<file path="src/rtl/if_id_queue.sv">
// Fetch queue between PC/imem and decode; buffers DEPTH {pc, inst} pairs in order, 1-cycle min latency.
// in_ready (PC enable) falls only when full, independent of out_ready; flush empties the queue.
module if_id_queue #(
    parameter int          DEPTH    = 2,
    parameter logic [31:0] RESET_PC = 32'h0040_0000
) (
    input  logic                   clock,
    input  logic                   reset,
    input  logic                   flush,
    input  logic                   in_valid,
    input  logic [31:0]            in_pc,
    input  logic [31:0]            in_inst,
    output logic                   in_ready,
    output logic                   out_valid,
    output logic [31:0]            out_pc,
    output logic [31:0]            out_inst,
    input  logic                   out_ready,
    output logic [$clog2(DEPTH):0] level
);
    localparam int AW = $clog2(DEPTH);
    localparam int CW = AW + 1;
    localparam logic [CW-1:0] FULL = CW'(DEPTH);

    logic [31:0]   r_pc_mem   [DEPTH];
    logic [31:0]   r_inst_mem [DEPTH];
    logic [AW-1:0] r_wptr;
    logic [AW-1:0] r_rptr;
    logic [CW-1:0] r_count;
    logic          w_push;
    logic          w_pop;

    assign in_ready  = (r_count < FULL);
    assign out_valid = (r_count != '0);
    assign w_push    = in_valid & in_ready & ~flush;
    assign w_pop     = out_valid & out_ready & ~flush;
    assign level     = r_count;

    // Empty queue presents a NOP at the reset PC so decode sees a harmless default.
    assign out_pc    = out_valid ? r_pc_mem[r_rptr]   : RESET_PC;
    assign out_inst  = out_valid ? r_inst_mem[r_rptr] : 32'h0000_0000;

    always_ff @(posedge clock or negedge reset) begin
        if (!reset) begin
            r_wptr  <= '0;
            r_rptr  <= '0;
            r_count <= '0;
        end else if (flush) begin
            r_wptr  <= '0;
            r_rptr  <= '0;
            r_count <= '0;
        end else begin
            if (w_push) r_wptr <= r_wptr + AW'(1);
            if (w_pop)  r_rptr <= r_rptr + AW'(1);
            r_count <= r_count + CW'(w_push) - CW'(w_pop);
        end
    end

    // Storage is deliberately not reset; only pointers and count define validity.
    always_ff @(posedge clock) begin
        if (w_push) begin
            r_pc_mem[r_wptr]   <= in_pc;
            r_inst_mem[r_wptr] <= in_inst;
        end
    end
endmodule

</file>
<file path="config.mk">
export PLATFORM = asap7
export DESIGN_NAME = if_id_queue
export DESIGN_NICKNAME = d
export VERILOG_FILES = /design/src/rtl/if_id_queue.sv
export SDC_FILE = /design/constraint.sdc
export NUM_CORES = 1
export LEC_CHECK = 0
export CAP_MARGIN = 20
export CORE_UTILIZATION = 40
export CORNER = WC
export DETAILED_ROUTE_END_ITERATION = 10
export DONT_BUFFER_PORTS = 1
export GPL_TIMING_DRIVEN = 0
export HOLD_SLACK_MARGIN = 5.0
export SLEW_MARGIN = 20
export SYNTH_ARGS = -nofsm -noshare
export SYNTH_HDL_FRONTEND = slang
export SYNTH_SLANG_ARGS = --single-unit
export TNS_END_PERCENT = 20
</file>
<file path="constraint.sdc">
# times in ps, capacitances in fF
create_clock -name clock -period 840 [get_ports clock]
set_clock_uncertainty 5 [all_clocks]
set_input_delay 126 -clock clock [delete_from_list [all_inputs] [get_ports clock]]
set_output_delay 126 -clock clock [all_outputs]
set_load 5 [all_outputs]
</file>
<file path="asap7_excerpts/config.mk">
# Some lines of asap7/config.mk
# The design's config.mk overrides what is set with ?=.
export DONT_USE_CELLS          = *x1p*_ASAP7* *xp*_ASAP7*
export DONT_USE_CELLS          += SDF* ICG*
export IO_PLACER_H             ?= M4
export IO_PLACER_V             ?= M5
export MIN_ROUTING_LAYER       ?= M2
export MIN_CLK_ROUTING_LAYER   ?= M4
export MAX_ROUTING_LAYER       ?= M7
</file>
<file path="asap7_excerpts/tech.lef">
# Some lines of asap7/lef/asap7_tech_1x_201209.lef
LAYER M2
  TYPE ROUTING ;
  DIRECTION HORIZONTAL ;
  WIDTH 0.018 ;
  PITCH 0.045 0.036 ;
END M2
LAYER M3
  TYPE ROUTING ;
  DIRECTION VERTICAL ;
  PITCH 0.036 ;
  WIDTH 0.018 ;
END M3
LAYER M4
  TYPE ROUTING ;
  DIRECTION HORIZONTAL ;
  PITCH 0.048 ;
  WIDTH 0.024 ;
END M4
LAYER M5
  TYPE ROUTING ;
  DIRECTION VERTICAL ;
  PITCH 0.048 ;
  WIDTH 0.024 ;
END M5
LAYER M6
  TYPE ROUTING ;
  DIRECTION HORIZONTAL ;
  PITCH 0.064 ;
  WIDTH 0.032 ;
END M6
LAYER M7
  TYPE ROUTING ;
  DIRECTION VERTICAL ;
  PITCH 0.064 ;
  WIDTH 0.032 ;
  TYPE ROUTING ;
  DIRECTION VERTICAL ;
END M7
# Some lines of asap7/lef/asap7sc7p5t_28_R_1x_220121a.lef
SITE asap7sc7p5t
  CLASS CORE ;
  SIZE 0.054 BY 0.270 ;
END asap7sc7p5t
</file>
<file path="asap7_excerpts/setRC.tcl">
# Some lines of asap7/setRC.tcl
# Resistance in kohm and capacitance in fF, per um of wire. Final timing uses extracted values instead.
set_layer_rc -layer M2 -resistance 4.62311E-02 -capacitance 1.84542E-01
set_layer_rc -layer M3 -resistance 3.63251E-02 -capacitance 1.53955E-01
set_layer_rc -layer M4 -resistance 2.03083E-02 -capacitance 1.89434E-01
set_layer_rc -layer M5 -resistance 1.93005E-02 -capacitance 1.71593E-01
set_layer_rc -layer M6 -resistance 1.18619E-02 -capacitance 1.76146E-01
set_layer_rc -layer M7 -resistance 1.25311E-02 -capacitance 1.47030E-01
set_wire_rc -signal -resistance 3.23151E-02 -capacitance 1.73323E-01
set_wire_rc -clock -resistance 5.13971E-02 -capacitance 1.44549E-01
</file>
<file path="asap7_excerpts/cells.lib">
/* An excerpt, not the whole library; the values are those that the flow read. Cells: for some kinds
   of gate, the type with the most instances after synthesis of the first run. Some cells of the
   worst setup path after layout of the first run are included. Delay tables are given for some arcs
   of that path, cut to the rows and columns near its slews and loads. Where several tables fit an
   arc's edges, the slowest sets its delay; tables that set no delay on this path are left out. The
   other tables are samples, cut to their first index points. All files have the units and
   conditions of the first. Everything else is left out. */
/* asap7/lib/NLDM/asap7sc7p5t_INVBUF_RVT_SS_nldm_220122.lib.gz */
library (asap7sc7p5t_INVBUF_RVT_SS_nldm_211120) {
  delay_model : table_lookup;
  capacitive_load_unit (1,ff);
  leakage_power_unit : "1pW";
  time_unit : "1ps";
  voltage_unit : "1V";
  nom_temperature : 100;
  nom_voltage : 0.63;
  operating_conditions (PVT_0P63V_100C) {
    process : 1;
    temperature : 100;
    voltage : 0.63;
  }
  lu_table_template (delay_template_7x7_x1) {
    variable_1 : input_net_transition;
    variable_2 : total_output_net_capacitance;
  }
  power_lut_template (power_template_7x7_x1) {
    variable_1 : input_transition_time;
    variable_2 : total_output_net_capacitance;
  }
  cell (BUFx2_ASAP7_75t_R) {
    area : 0.0729;
    leakage_power () {
      value : 1885.9;
    }
    pin (Y) {
      direction : output;
      function : "A";
      internal_power () {
        related_pin : "A";
        rise_power (power_template_7x7_x1) {
          index_1 ("5, 10");
          index_2 ("1.44, 2.88, 5.76");
          values ( \
            "0.136934, 0.143171, 0.148052", \
            "0.135041, 0.141069, 0.146002" \
          );
        }
      }
    }
    pin (A) {
      direction : input;
      capacitance : 0.5065;
    }
  }
  cell (BUFx4f_ASAP7_75t_R) {
    area : 0.11664;
    pin (Y) {
      direction : output;
      function : "A";
      timing () {
        related_pin : "A";
        timing_sense : positive_unate;
        timing_type : combinational;
        cell_rise (delay_template_7x7_x1) {
          index_1 ("20, 40");
          index_2 ("5.76, 11.52");
          values ( \
            "34.0013, 43.5841", \
            "40.6857, 50.2583" \
          );
        }
      }
    }
    pin (A) {
      direction : input;
      capacitance : 0.948612;
    }
  }
  cell (BUFx6f_ASAP7_75t_R) {
    area : 0.1458;
    pin (Y) {
      direction : output;
      function : "A";
      timing () {
        related_pin : "A";
        timing_sense : positive_unate;
        timing_type : combinational;
        cell_rise (delay_template_7x7_x1) {
          index_1 ("40, 80");
          index_2 ("5.76, 11.52");
          values ( \
            "36.4116, 43.1712", \
            "45.89, 52.7456" \
          );
        }
      }
    }
    pin (A) {
      direction : input;
      capacitance : 1.11924;
    }
  }
  cell (INVx1_ASAP7_75t_R) {
    area : 0.04374;
    leakage_power () {
      value : 707.158;
    }
    pin (Y) {
      direction : output;
      function : "!A";
    }
    pin (A) {
      direction : input;
      capacitance : 0.578766;
    }
  }
}
/* asap7/lib/NLDM/asap7sc7p5t_OA_RVT_SS_nldm_211120.lib.gz */
library (asap7sc7p5t_OA_RVT_SS_nldm_211120) {
  lu_table_template (delay_template_7x7_x1) {
    variable_1 : input_net_transition;
    variable_2 : total_output_net_capacitance;
  }
  cell (OA211x2_ASAP7_75t_R) {
    area : 0.11664;
    pin (Y) {
      direction : output;
      function : "(A1 * B * C) + (A2 * B * C)";
      timing () {
        related_pin : "B";
        timing_sense : positive_unate;
        timing_type : combinational;
        when : "(A1 * !A2 * C)";
        cell_rise (delay_template_7x7_x1) {
          index_1 ("10, 20, 40");
          index_2 ("1.44, 2.88, 5.76");
          values ( \
            "40.259, 46.7814, 57.7156", \
            "42.9015, 49.4173, 60.3467", \
            "48.0849, 54.5806, 65.5004" \
          );
        }
      }
    }
    pin (A1) {
      direction : input;
      capacitance : 0.452518;
    }
    pin (A2) {
      direction : input;
      capacitance : 0.481403;
    }
    pin (B) {
      direction : input;
      capacitance : 0.364942;
    }
    pin (C) {
      direction : input;
      capacitance : 0.375156;
    }
  }
}
/* asap7/lib/NLDM/asap7sc7p5t_SEQ_RVT_SS_nldm_220123.lib */
library (asap7sc7p5t_SEQ_RVT_SS_nldm_220123) {
  lu_table_template (delay_template_7x7) {
    variable_1 : input_net_transition;
    variable_2 : total_output_net_capacitance;
  }
  power_lut_template (passive_power_template_7x1) {
    variable_1 : input_transition_time;
  }
  cell (DFFASRHQNx1_ASAP7_75t_R) {
    area : 0.37908;
    pin (QN) {
      direction : output;
      function : "IQN";
      timing () {
        related_pin : "CLK";
        timing_sense : non_unate;
        timing_type : rising_edge;
        cell_fall (delay_template_7x7) {
          index_1 ("20, 40");
          index_2 ("11.52, 23.04");
          values ( \
            "162.66, 220.817", \
            "169.595, 227.733" \
          );
        }
      }
    }
    pin (CLK) {
      direction : input;
      capacitance : 0.433982;
    }
    pin (D) {
      direction : input;
      capacitance : 0.527811;
    }
    pin (RESETN) {
      direction : input;
      capacitance : 0.704025;
    }
    pin (SETN) {
      direction : input;
      capacitance : 1.02641;
    }
    ff (IQN,IQNN) {
      clear : "!SETN";
      clocked_on : "CLK";
      next_state : "!D";
      preset : "!RESETN";
    }
  }
  cell (DFFHQNx1_ASAP7_75t_R) {
    area : 0.2916;
    leakage_power () {
      value : 3148.24;
    }
    pin (QN) {
      direction : output;
      function : "IQN";
    }
    pin (CLK) {
      direction : input;
      capacitance : 0.446638;
      internal_power () {
        when : "(!D * !QN)";
        fall_power (passive_power_template_7x1) {
          index_1 ("5, 10, 20");
          values ( \
            "0.451302, 0.449199, 0.445102" \
          );
        }
      }
    }
    pin (D) {
      direction : input;
      capacitance : 0.524726;
    }
    ff (IQN,IQNN) {
      clocked_on : "CLK";
      next_state : "!D";
    }
  }
}
/* asap7/lib/NLDM/asap7sc7p5t_SIMPLE_RVT_SS_nldm_211120.lib.gz */
library (asap7sc7p5t_SIMPLE_RVT_SS_nldm_211120) {
  lu_table_template (delay_template_7x7_x1) {
    variable_1 : input_net_transition;
    variable_2 : total_output_net_capacitance;
  }
  cell (NAND2x1_ASAP7_75t_R) {
    area : 0.08748;
    pin (Y) {
      direction : output;
      function : "(!A) + (!B)";
      timing () {
        related_pin : "A";
        timing_sense : negative_unate;
        timing_type : combinational;
        cell_rise (delay_template_7x7_x1) {
          index_1 ("40, 80, 160");
          index_2 ("1.44, 2.88, 5.76");
          values ( \
            "32.5429, 42.1174, 60.3528", \
            "44.0199, 56.3233, 75.6876", \
            "59.9014, 76.6312, 102.907" \
          );
        }
      }
    }
    pin (A) {
      direction : input;
      capacitance : 0.924899;
    }
    pin (B) {
      direction : input;
      capacitance : 0.924444;
    }
  }
}
</file>
== Yosys cells after proc, flatten, opt, wreduce, memory -nomap -nowiden ==
Memory sizes are Yosys's and may differ from the RTL's.
Cells that the tools add are included.
Operators by class
  add/sub/neg operators: 4
  magnitude comparators: 1
  muxes and demuxes: 9
  bitwise gates (word level): 5
  reduce and logical (&&, ||, !) cells: 3
Operators with widths (number)
  two-way mux 32 bit: 2
  two-way mux 1 bit: 6
  nonzero test 2 bit: 3
  bitwise AND 1 bit: 4
  adder 1 bit, second input constant: 2
  adder 2 x 1 -> 2 bit: 1
  less-than comparator 2 bit, second input constant: 1
  two-way mux 2 bit: 1
  subtractor 2 x 1 -> 2 bit: 1
  inverter 1 bit: 1
Word-level totals
  register bits: 4
  RAM bits: 128
  input bits: 69
  output and inout port bits: 68
  memories: 2
Memories
  r_inst_mem: words 2, bits a word 32, read ports 1, clocked after Yosys merged registers in 0, wr ports 1, line 25  | logic [31:0] r_inst_mem [DEPTH];
  r_pc_mem: words 2, bits a word 32, read ports 1, clocked after Yosys merged registers in 0, wr ports 1, line 24  | logic [31:0] r_pc_mem [DEPTH];

== Logic depth before layout (Yosys ltp) ==
Gate-level depths: netlist of the first run.
  word-level depth: 6
  depth in mapped cells: 6
  mapped depth without buffers: 3

== Worst setup path before layout of the first run ==
OpenSTA, ideal clock, no wires.
  path type: register -> output
  start: reg r_count[1], in the netlist level[1]
  end: out out_pc[20]
  arrival time: 367.2 ps
  data required time: 709.0 ps
  setup slack: 341.8 ps
  stages on the path, launching flop included: 6
  path buffers: 3
  cell sequence: DFFASRHQNx1 NAND2x1 BUFx6f BUFx4f OA211x2 BUFx2
On the way
  longest elaborated chain between the ends: 2
RTL lines
  start, declared: line 28  | logic [CW-1:0] r_count;
  start signal, assigned: line 54  | r_count <= r_count + CW'(w_push) - CW'(w_pop);
  nonzero test 2 bit: line 33  | assign out_valid = (r_count != '0);
  two-way mux 32 bit: line 39  | assign out_pc = out_valid ? r_pc_mem[r_rptr] : RESET_PC;
  end, declared: line 15  | output logic [31:0] out_pc,
No other way between the ends.

== Worst setup path in the final report of the first run ==
  start: reg r_count[1], in the netlist level[1]
  end: out out_pc[30]
The elaborated chain is that of the path after synthesis.

== The excerpt's cells in the synthesized netlist of the first run ==
Instances and area
  INVx1: number 131, total area 5.730 µm²
  DFFHQNx1: number 128, total area 37.325 µm²
  BUFx2: number 97, total area 7.071 µm²
  NAND2x1: number 65, total area 5.686 µm²
  OA211x2: number 63, total area 7.348 µm²
  BUFx6f: number 14, total area 2.041 µm²
  DFFASRHQNx1: number 4, total area 1.516 µm²
  BUFx4f: number 1, total area 0.117 µm²
  types not in the excerpt (19): number 307, total area 31.843 µm²
  total: number 810, total area 98.677 µm²

== Worst setup path after layout of the first run, arc by arc ==
Loads are pin plus wire capacitance. Wire resistance can move a delay away from a plain table lookup.
Launch
  path type: register -> output
  launch clock arrival: 124.1 ps
Arc by arc
  DFFASRHQNx1: pins CLK->QN, edges rise->fall, wire delay to the input 0.0 ps, input transition 22.1 ps, fanout 7, load 12.50 fF, cell delay 166.7 ps
  NAND2x1: pins A->Y, edges fall->rise, wire delay to the input 1.6 ps, input transition 156.4 ps, fanout 3, load 2.33 fF, cell delay 69.4 ps
  BUFx6f: pins A->Y, edges rise->rise, wire delay to the input 0.1 ps, input transition 78.0 ps, fanout 10, load 10.56 fF, cell delay 50.6 ps
  BUFx4f: pins A->Y, edges rise->rise, wire delay to the input 1.5 ps, input transition 34.4 ps, fanout 10, load 6.00 fF, cell delay 38.8 ps
  OA211x2: pins B->Y, edges rise->rise, wire delay to the input 0.6 ps, input transition 28.4 ps, fanout 1, load 1.09 fF, cell delay 43.5 ps
  BUFx2: pins A->Y, edges rise->rise, wire delay to the input 0.1 ps, input transition 20.5 ps, fanout 1, load 5.11 fF, cell delay 42.6 ps
End of the path
  arrival time: 539.9 ps
  data required time: 709.0 ps
  setup slack: 169.1 ps

==> reports/results.tsv, run 1 <==
stage	metric	value	unit
route	post_drt_wl_per_cell	2.39	um
finish	synthToLayoutAreaGrowth	8.81	%
clocking	numCtsBuffers	17	
clocking	cts_setup_buffers	0	
worst_setup_path	cp-end-kind	primary output	
timing	fmaxAchievable	1490	MHz
finish	drive_gt1_frac	0.426	
grt	first_global_vias	6480	
worst_setup_path	path_buf_inv	3	
clocking	cts_buffer_depth	2	
timing	drv_slew	0	
worst_setup_path	crit_family	flip-flops	
placed_design	preCtsSetupSlack	300	ps
clocking	cts_tree	done	
placed_design	placedCellCount	927	
worst_setup_path	ff2ff_setup_slack	409	ps
timing	fin_crit_sh	0.799	
yosys	ys.flop_type	DFFHQNx1	
clocking	root_buffer	BUFx4	
worst_setup_path	crit_type	reg2out	
yosys	syn_inst	810	
worst_setup_path	worstPathRequired	709	ps
yosys	synth.cell_area	98.7	sq um
floorplanning	die_w	17.7	um
route	drt-pass1-iter-count	4	
route	m4RoutedLength	221	um
pwr	powerDensity	4870	mW/mm^2
timing	tns	0	ps
route	drt_iter0_markers	77	
floorplanning	initial_utilization	0.409	
worst_setup_path	crit_end	out_pc[30]	
pwr	ir_drop	1.45	mV
worst_setup_path	r2r-start	level[1]	
placed_design	io_buffers	0	
worst_setup_path	rr_worst_depth	5	
clocking	cts_sinks	132	
yosys	yosys.area.top_type	DFFHQNx1	
clocking	clk_pin_slew_worst_paths	22	ps
floorplanning	die_h	17.7	um
route	m3WireLength	989	um
worst_setup_path	max_stage_delay	167	ps
grt	grt-ovfl-total	0	
route	wirelength	2300	um
floorplanning	die_area	314	sq um
finish	final_area	107	sq um
timing	setup_slack	169	ps
worst_setup_path	crit_start	level[1]	
placed_design	gp_routability_congestion	0.527	
route	drc_errors	0	
floorplanning	fp-row-count	57	
route	antenna_left	0	
worst_setup_path	slowest_stage	DFFASRHQNx1	
finish	multiInputGateArea	41.1	sq um
timing	slew_headroom	0.366	
route	routed_via_density	7.21	
route	drt-m2-wl	963	um
worst_setup_path	start_kind	flip-flop	
timing	rsz0062_at_grt	false	
worst_setup_path	crit_cells	5	
clocking	cts_resized	0	
min_path	hp-class	in2async	
yosys	synth.distinct_cells	27	
pwr	p_leak	1370	nW
worst_setup_path	crit_fanout	10	
grt	grt_usage	0.0875	
yosys	synth_top_area_share	0.378	
yosys	ys_seq_elements	132	
placed_design	dp_hpwl	1610	um
finish	fin_nets	903	
timing	setup_viol	0	
yosys	synth.avg_cell_area	0.122	sq um
timing	hold_violations	0	
worst_setup_path	arrival	540	ps
yosys	synth_area_leaders	DFFHQNx1 38%, OA211x2 7.4%, BUFx2 7.2%	
yosys	ys_seq_area_frac	0.394	
worst_setup_path	path_cells	NAND2x1, BUFx6f, BUFx4f, OA211x2, BUFx2	
flow_run	maxCapViolations	0	
yosys	synth_common_cells	131 x INVx1, 128 x DFFHQNx1, 97 x BUFx2	
clocking	clkLatencyLatePin	124	ps
yosys	yosys_warnings	1	
worst_setup_path	worstReg2RegEnd	r_rptr	
yosys	async_reset_ff_frac	0.0303	
timing	worst_pin_slew	203	ps
grt	grt_max_degree	17	
floorplanning	io-pin-count	137	
finish	final.fill_count	1305	
grt	grt_first_pass_wirelength	3480	um
finish	layout.area.seq	38.8	sq um
finish	finalNonFillerCells	961	
floorplanning	core	241	sq um
yosys	yosysMostFrequentCell	INVx1	
route	vias	6928	
timing	finalCriticalPeriod	671	ps
placed_design	placedInstanceArea	102	sq um
clocking	htree_levels	4	
pwr	power.total	522	uW
status	status	finished clean	
finish	diodes	0	
[per-layer routing]
metal  share of wire  GRT usage
M4             0.096     0.0391
M3              0.43      0.156
M5             0.055     0.0378
M2              0.42      0.201
M7                 0          0
M6                 0          0
[registers in the layout (all words and copies together) (netlist names)]
signal / flops
r_wptr: 1
level: 2
r_pc_mem: 64
r_inst_mem: 64
r_rptr: 1
[cells by family (layout without fill, tap and decap cells)]
| kind of cell | count (synthesis) | in the layout | share of synthesized area |
|---|---|---|---|
| AO/OA/AOI/OAI | 200 | 200 | 0.215 |
| buffers and inverters | 273 | 307 | 0.190 |
| AND/OR/NAND/NOR | 203 | 203 | 0.200 |
| other | 1 | 4 | 0.000443 |
| XOR/XNOR | 1 | 1 | 0.00163 |
| flip-flops | 132 | 132 | 0.394 |
[worst min path at each step]
stage	from	endpoint	slack, ps	cells past startpoint
2_1_floorplan	r_inst_mem[0][8]	r_inst_mem[0][8]	72	1
3_3_place_gp	r_inst_mem[0][8]	r_inst_mem[0][8]	74	1
3_5_place_dp	r_inst_mem[0][8]	r_inst_mem[0][8]	75	1
4_1_cts	reset	r_wptr	11	2
5_1_grt	reset	level[0]	6	2
6_report	reset	level[1]	14	2
[power breakdown]
part / total (mW) / switching, mW / leakage, nW / internal, mW
sequential: 0.231 / 0.0168 / 406 / 0.214
clock: 0.149 / 0.0622 / 100 / 0.0863
combinational: 0.143 / 0.0700 / 867 / 0.0717
[through the flow]
stage                     utilization  hold WS (ps)
after floorplan                     -          72.1
after global placement          0.424          74.3
after detailed placement        0.424          75.3
after CTS                       0.445          11.0
after global routing            0.445          6.49
final                           0.445          13.6
[placed cells by master (no fill, tap or decap), types with 16 or more instances in the layout]
cell type / synthesis / layout
DFFHQNx1: 128 / 128
AND4x1: 64 / 64
AO21x1: 16 / 16
OR4x1: 64 / 64
INVx1: 131 / 131
OA21x2: 67 / 67
BUFx2: 97 / 102
BUFx3: 22 / 22
NAND2x1: 65 / 65
OA211x2: 63 / 63
BUFx10: 1 / 18
AO21x2: 49 / 49
[cell type report]
class / instances / share of cell area
multi-input combinational: 404 / 0.383
clock inverter: 10 / 0.00801
timing repair buffer: 2 / 0.00136
sequential: 132 / 0.362
tie: 4 / 0.00163
buffer: 141 / 0.120
tap: 114 / 0.0310
clock buffer: 22 / 0.0394
inverter: 132 / 0.0539
[worst register-to-register path, delay by kind of cell, from the launching register on]
family | cells | stage delay, ps
buf+inv | 2 | 92
flops | 1 | 167
compound gates | 1 | 31
simple gates | 2 | 110
[what timing repair did]
| action | 4_1_cts | 5_1_grt |
|---|---|---|
| hold endpoints to repair | 4 | 0 |
| hold buffers | 2 | 0 |
| endpoints found under the setup margin | 0 | 0 |
Power figures use the tool's default switching activity.
==> inputs of run 2 (changes only) <==
==> constraint.sdc (replaced) <==
# times in ps, capacitances in fF
create_clock -name clock -period 700 [get_ports clock]
set_clock_uncertainty 5 [all_clocks]
set_input_delay 105 -clock clock [delete_from_list [all_inputs] [get_ports clock]]
set_output_delay 105 -clock clock [all_outputs]
set_load 5 [all_outputs]
==> run 2 against run 1 <==
Die area unchanged. Hold slack got worse by 3.9 ps. Sequential share of layout area shrank 1.6 points. Sequential power increased by 20%. Non-clock buffer count rose by 66. Worst setup slack worse by 120 ps. First-iteration DRC count grew 30%. Core utilization is 2.0 points higher. Global-route usage up 0.44 points. Routed wire length is 5.1% higher. Highest routed layer is now M7.
==> reports/results.tsv, run 2 (synthesis results as in run 1) <==
stage	metric	value	unit	change
status	status	finished clean		
finish	final_cell_mix	168 x BUFx2, 131 x INVx1, 128 x DFFHQNx1		
timing	holdWs	9.72	ps	-3.89 ps
timing	slew_headroom	0.369		+0.00303
grt	grt_first_pass_wirelength	3660	um	+5.3%
floorplanning	die_h	17.7	um	unchanged
placed_design	dp_hpwl	1610	um	unchanged
worst_setup_path	slowest_stage	DFFASRHQNx1		
floorplanning	core	241	sq um	unchanged
route	drc_errors	0		unchanged
pwr	p_leak	1440	nW	+4.5%
min_path	hp-class	in2reg		
timing	setup_slack	50.5	ps	-119 ps
pwr	power.total	633	uW	+21%
worst_setup_path	cp-end-kind	primary output		
timing	fmaxAchievable	1540	MHz	
pwr	powerDensity	5650	mW/mm^2	+16%
flow_run	maxCapViolations	0		unchanged
placed_design	io_buffers	0		unchanged
timing	worst_pin_slew	202	ps	-0.969 ps
pwr	ir_drop	1.73	mV	+20%
finish	synthToLayoutAreaGrowth	13.7	%	
timing	setup_viol	0		unchanged
route	routed_via_density	7.13		-1.1%
clocking	cts_tree	done		
timing	finalCriticalPeriod	650	ps	
placed_design	gp_routability_congestion	0.527		unchanged
worst_setup_path	path_buf_inv	3		unchanged
route	post_drt_wl_per_cell	2.36	um	-1.6%
timing	fin_crit_sh	0.928		
clocking	htree_levels	4		unchanged
worst_setup_path	start_kind	flip-flop		
placed_design	preCtsSetupSlack	181	ps	-119 ps
floorplanning	die_area	314	sq um	unchanged
clocking	root_buffer	BUFx4		
worst_setup_path	crit_fanout	10		unchanged
worst_setup_path	path_cells	NAND2x1, BUFx6f, BUFx4f, OA211x2, BUFx2		
clocking	numCtsBuffers	17		unchanged
finish	diodes	0		unchanged
grt	grt_usage	0.0919		+0.00438
grt	first_global_vias	6900		+6.5%
route	drt-pass1-iter-count	4		unchanged
timing	drv_slew	0		unchanged
worst_setup_path	arrival	540	ps	about the same
worst_setup_path	max_stage_delay	166	ps	about the same
finish	finalNonFillerCells	1027		+6.9%
timing	rsz0062_at_grt	false		
timing	tns	0	ps	unchanged
clocking	cts_sinks	132		unchanged
clocking	cts_resized	0		unchanged
worst_setup_path	crit_family	flip-flops		
floorplanning	io-pin-count	137		unchanged
grt	grt-ovfl-total	0		unchanged
finish	layout.area.seq	38.8	sq um	unchanged
finish	drive_gt1_frac	0.468		+0.0415
timing	hold_violations	0		unchanged
route	drt-m2-wl	1040	um	+7.6%
finish	final.fill_count	1354		+3.8%
floorplanning	initial_utilization	0.409		unchanged
worst_setup_path	crit_type	reg2out		
route	drt_iter0_markers	100		+30%
route	antenna_left	0		unchanged
clocking	cts_setup_buffers	0		unchanged
route	m4RoutedLength	203	um	-8.1%
clocking	cts_buffer_depth	2		unchanged
worst_setup_path	worstPathRequired	590	ps	-119 ps
clocking	cts_hold_buf	67		+65
clocking	clkLatencyLatePin	124	ps	about the same
clocking	clk_pin_slew_worst_paths	22	ps	about the same
route	vias	7324		+5.7%
finish	multiInputGateArea	41.1	sq um	unchanged
floorplanning	die_w	17.7	um	unchanged
route	m3WireLength	1090	um	+9.8%
grt	grt_max_degree	17		unchanged
worst_setup_path	ff2ff_setup_slack	269	ps	-140 ps
finish	final_common_cell	BUFx2		
finish	final_area	112	sq um	+4.5%
floorplanning	fp-row-count	57		unchanged
finish	fin_nets	969		+7.3%
placed_design	placedCellCount	927		unchanged
finish	final_util	0.465		+0.0200
placed_design	placedInstanceArea	102	sq um	unchanged
route	wirelength	2420	um	+5.1%
[run 2: cell types whose count changed in the layout (fill, tap and decap cells not counted), sizes merged]
cell	before	now
BUF	165	231
[run 2: worst register-to-register path: cells and delay by family (launching register included)]
kind | cells | stage delay [ps]
flip-flops | 1 | 166
AO/OA/AOI/OAI | 1 | 31
AND/OR/NAND/NOR | 2 | 110
buffers and inverters | 2 | 92
[run 2: metal layers]
| layer | GRT usage | vias up | part of all wire |
|---|---|---|---|
| M2 | 0.216 | 3930 | 0.43 |
| M6 | 0 | 2 | 0 |
| M4 | 0.0336 | 93 | 0.084 |
| M3 | 0.172 | 431 | 0.45 |
| M1 | - | 2866 | - |
| M5 | 0.0300 | 2 | 0.038 |
| M7 | 0 | - | 0.00083 |
[run 2: final timing paths]
check                            startpoint          endpoint  cells after the start
setup / recovery                   level[1]        out_pc[30]                      5
hold / removal                    out_ready          level[0]                      3
setup reg to reg                   level[1]            r_rptr                      5
hold reg to reg            r_inst_mem[0][8]  r_inst_mem[0][8]                      1
max in group asynchronous             reset            r_wptr                      3
min in group asynchronous             reset          level[1]                      3
[run 2: power by group]
part / internal (mW) / switching [mW] / total [mW]
combinational: 0.0898 / 0.0862 / 0.177
clock: 0.104 / 0.0753 / 0.179
sequential: 0.257 / 0.0203 / 0.277
[run 2: final cells by class]
cell class	instances	share of cell area
sequential	132	0.346
multi-input combinational	404	0.366
buffer	141	0.115
timing repair buffer	68	0.0442
tap	114	0.0296
clock inverter	10	0.00767
tie	4	0.00156
inverter	132	0.0516
clock buffer	22	0.0377
==> inputs of run 3 (changes only) <==
--- a/config.mk
+++ b/config.mk
@@ -6,12 +6,15 @@
 export NUM_CORES = 1
 export LEC_CHECK = 0
 export CAP_MARGIN = 20
+export CELL_PAD_IN_SITES_DETAIL_PLACEMENT = 0
+export CELL_PAD_IN_SITES_GLOBAL_PLACEMENT = 1
 export CORE_UTILIZATION = 40
 export CORNER = WC
 export DETAILED_ROUTE_END_ITERATION = 10
 export DONT_BUFFER_PORTS = 1
 export GPL_TIMING_DRIVEN = 0
 export HOLD_SLACK_MARGIN = 5.0
+export PLACE_DENSITY_LB_ADDON = 0.1
 export SLEW_MARGIN = 20
 export SYNTH_ARGS = -nofsm -noshare
 export SYNTH_HDL_FRONTEND = slang
==> constraint.sdc (replaced) <==
# times in ps, capacitances in fF
create_clock -name clock -period 770 [get_ports clock]
set_clock_uncertainty 5 [all_clocks]
set_input_delay 115.5 -clock clock [delete_from_list [all_inputs] [get_ports clock]]
set_output_delay 115.5 -clock clock [all_outputs]
set_load 5 [all_outputs]
==> run 3 against run 2 <==
First-iteration DRC count rose by 25%. Final cell count fell by 5.7%. Core utilization down 0.86 points. Die area did not move. Critical path type unchanged. Largest cell class unchanged. Largest power group unchanged.
==> reports/results.tsv, run 3 (synthesis results as in run 1) <==
stage	metric	value	unit	change
timing	fin_crit_sh	0.857		
worst_setup_path	crit_fanout	10		unchanged
clocking	htree_levels	4		unchanged
timing	fmaxAchievable	1520	MHz	
finish	final.fill_count	1275		-5.8%
worst_setup_path	start_kind	flip-flop		
min_path	hp-class	in2reg		
min_path	hp-start	in_inst[16]		
finish	drive_gt1_frac	0.431		-0.0368
worst_setup_path	worstReg2RegEnd	r_rptr		
placed_design	preCtsSetupSlack	239	ps	+57.5 ps
flow_run	maxCapViolations	0		unchanged
clocking	root_buffer	BUFx4		
timing	finalCriticalPeriod	660	ps	
min_path	worstHoldPathCells	2		-1
pwr	p_leak	1430	nW	-0.45%
timing	hold_violations	0		unchanged
worst_setup_path	cp-end-kind	primary output		
pwr	p_switching	168	uW	-7.4%
floorplanning	die_w	17.7	um	unchanged
grt	grt_usage	0.0915		-0.000437
floorplanning	die_area	314	sq um	unchanged
clocking	numCtsBuffers	17		unchanged
timing	setup_viol	0		unchanged
min_path	holdPathEnd	r_inst_mem[0][16]		
worst_setup_path	worstPathRequired	650	ps	+59 ps
worst_setup_path	rr_worst_depth	5		unchanged
route	post_drt_wl_per_cell	2.48	um	+5.3%
floorplanning	die_h	17.7	um	unchanged
clocking	cts_buffer_depth	2		unchanged
grt	first_global_vias	6788		-1.6%
pwr	pwr-share-seq	0.402		-0.036
finish	final_cell_mix	131 x INVx1, 128 x DFFHQNx1, 107 x BUFx2		
worst_setup_path	r2r-start	level[1]		
clocking	cts_tree	done		
route	routed_via_density	7.33		+2.9%
route	wirelength	2400	um	-0.70%
pwr	ir_drop	2.04	mV	+18%
route	drc_errors	0		unchanged
clocking	cts_sinks	132		unchanged
timing	tns	0	ps	unchanged
placed_design	gp_routability_congestion	0.547		+3.9%
pwr	switching_share	0.268		-0.0189
timing	setup_slack	110	ps	+59.6 ps
clocking	clkLatencyLatePin	123	ps	about the same
route	drt-pass1-iter-count	4		unchanged
clocking	clk_pin_slew_worst_paths	25	ps	+3 ps
placed_design	io_buffers	0		unchanged
grt	grt_max_degree	17		unchanged
timing	rsz0062_at_grt	false		
pwr	pwr-share-comb	0.250		-0.029
clocking	cts_resized	0		unchanged
timing	slew_headroom	0.372		+0.00317
timing	worst_pin_slew	201	ps	-1.01 ps
worst_setup_path	arrival	539	ps	about the same
finish	diodes	0		unchanged
worst_setup_path	ff2ff_setup_slack	331	ps	+62 ps
finish	final_common_cell	INVx1		
route	drt_iter0_markers	125		+25%
grt	grt_first_pass_wirelength	3640	um	-0.52%
floorplanning	initial_utilization	0.409		unchanged
grt	grt-ovfl-total	0		unchanged
floorplanning	io-pin-count	137		unchanged
pwr	powerDensity	5700	mW/mm^2	+1.0%
pwr	internal_power	458	uW	+1.8%
placed_design	dp_hpwl	1700	um	+5.8%
finish	final_util	0.457		-0.00859
route	vias	7100		-3.1%
finish	synthToLayoutAreaGrowth	11.6	%	
finish	fin_nets	910		-6.1%
worst_setup_path	crit_type	reg2out		
floorplanning	fp-row-count	57		unchanged
route	antenna_left	0		unchanged
floorplanning	core	241	sq um	unchanged
timing	drv_slew	0		unchanged
status	status	finished clean		
timing	holdWs	11.4	ps	+1.68 ps
pwr	p_clk_frac	0.348		+0.065
## run 3: changes by cell type in the layout (fill, tap and decap cells not counted), sizes merged
cell and delta:
BUF -55, CKINVDC +1, INV -5
## run 3: power by group through the flow
stage          Sequential, mW  Combinational (mW)  Clock (mW)
4_1_cts                 0.253               0.158       0.220
2_1_floorplan           0.256               0.141           0
3_5_place_dp            0.258               0.156           0
6_report                0.252               0.157       0.218
5_1_grt                 0.255               0.166       0.225
3_3_place_gp            0.257               0.155           0
## run 3: worst max-delay path by stage
stage                     slack, ps  cells after the start     start          to
final                           110                      5  level[1]  out_pc[25]
after CTS                       105                      5  level[1]  out_pc[25]
after global placement          239                      5  level[1]  out_pc[25]
after detailed placement        239                      5  level[1]  out_pc[25]
after floorplan                 282                      5  level[1]  out_pc[20]
after global routing             88                      5  level[1]  out_pc[25]
## run 3: critical path, stage by stage (launching register included)
cell	delay, ps
DFFASRHQNx1	166
NAND2x1	70
BUFx6f	50
BUFx4f	38
OA211x2	44
BUFx2	43
## run 3: per-layer routing
layer	part of all wire	global-route usage	vias to the layer above	routed length [um]
M1	-	-	2748	-
M2	0.41	0.213	3781	979
M3	0.44	0.166	463	1050
M4	0.098	0.0345	108	235
M5	0.057	0.0383	0	137
M6	0	0	0	0
M7	0	0	-	0
## run 3: layout make-up
cell class	count	area, sq um	share of cell area
well taps	114	3.32	0.0302
plain buffers	141	12.9	0.117
multi-input cells	404	41.1	0.373
repair buffers	9	0.656	0.00596
inverters	132	5.79	0.0526
flip-flops and latches	132	38.8	0.353
clock buffers	26	6.47	0.0588
clock inverters	6	0.846	0.00768
tie cells	4	0.175	0.00159
## run 3: repair_timing
action,in CTS,in global routing
hold buffers,3,6
setup buffers,0,0
hold endpoints to repair,4,6
## run 3: per-stage QoR
step	instances	cell area (sq um)	total power, mW
finish	968	110	0.628
CTS	962	110	0.630
floorplan	813	98.8	0.397
global route	968	110	0.646
detailed placement	927	102	0.414
global placement	927	102	0.412
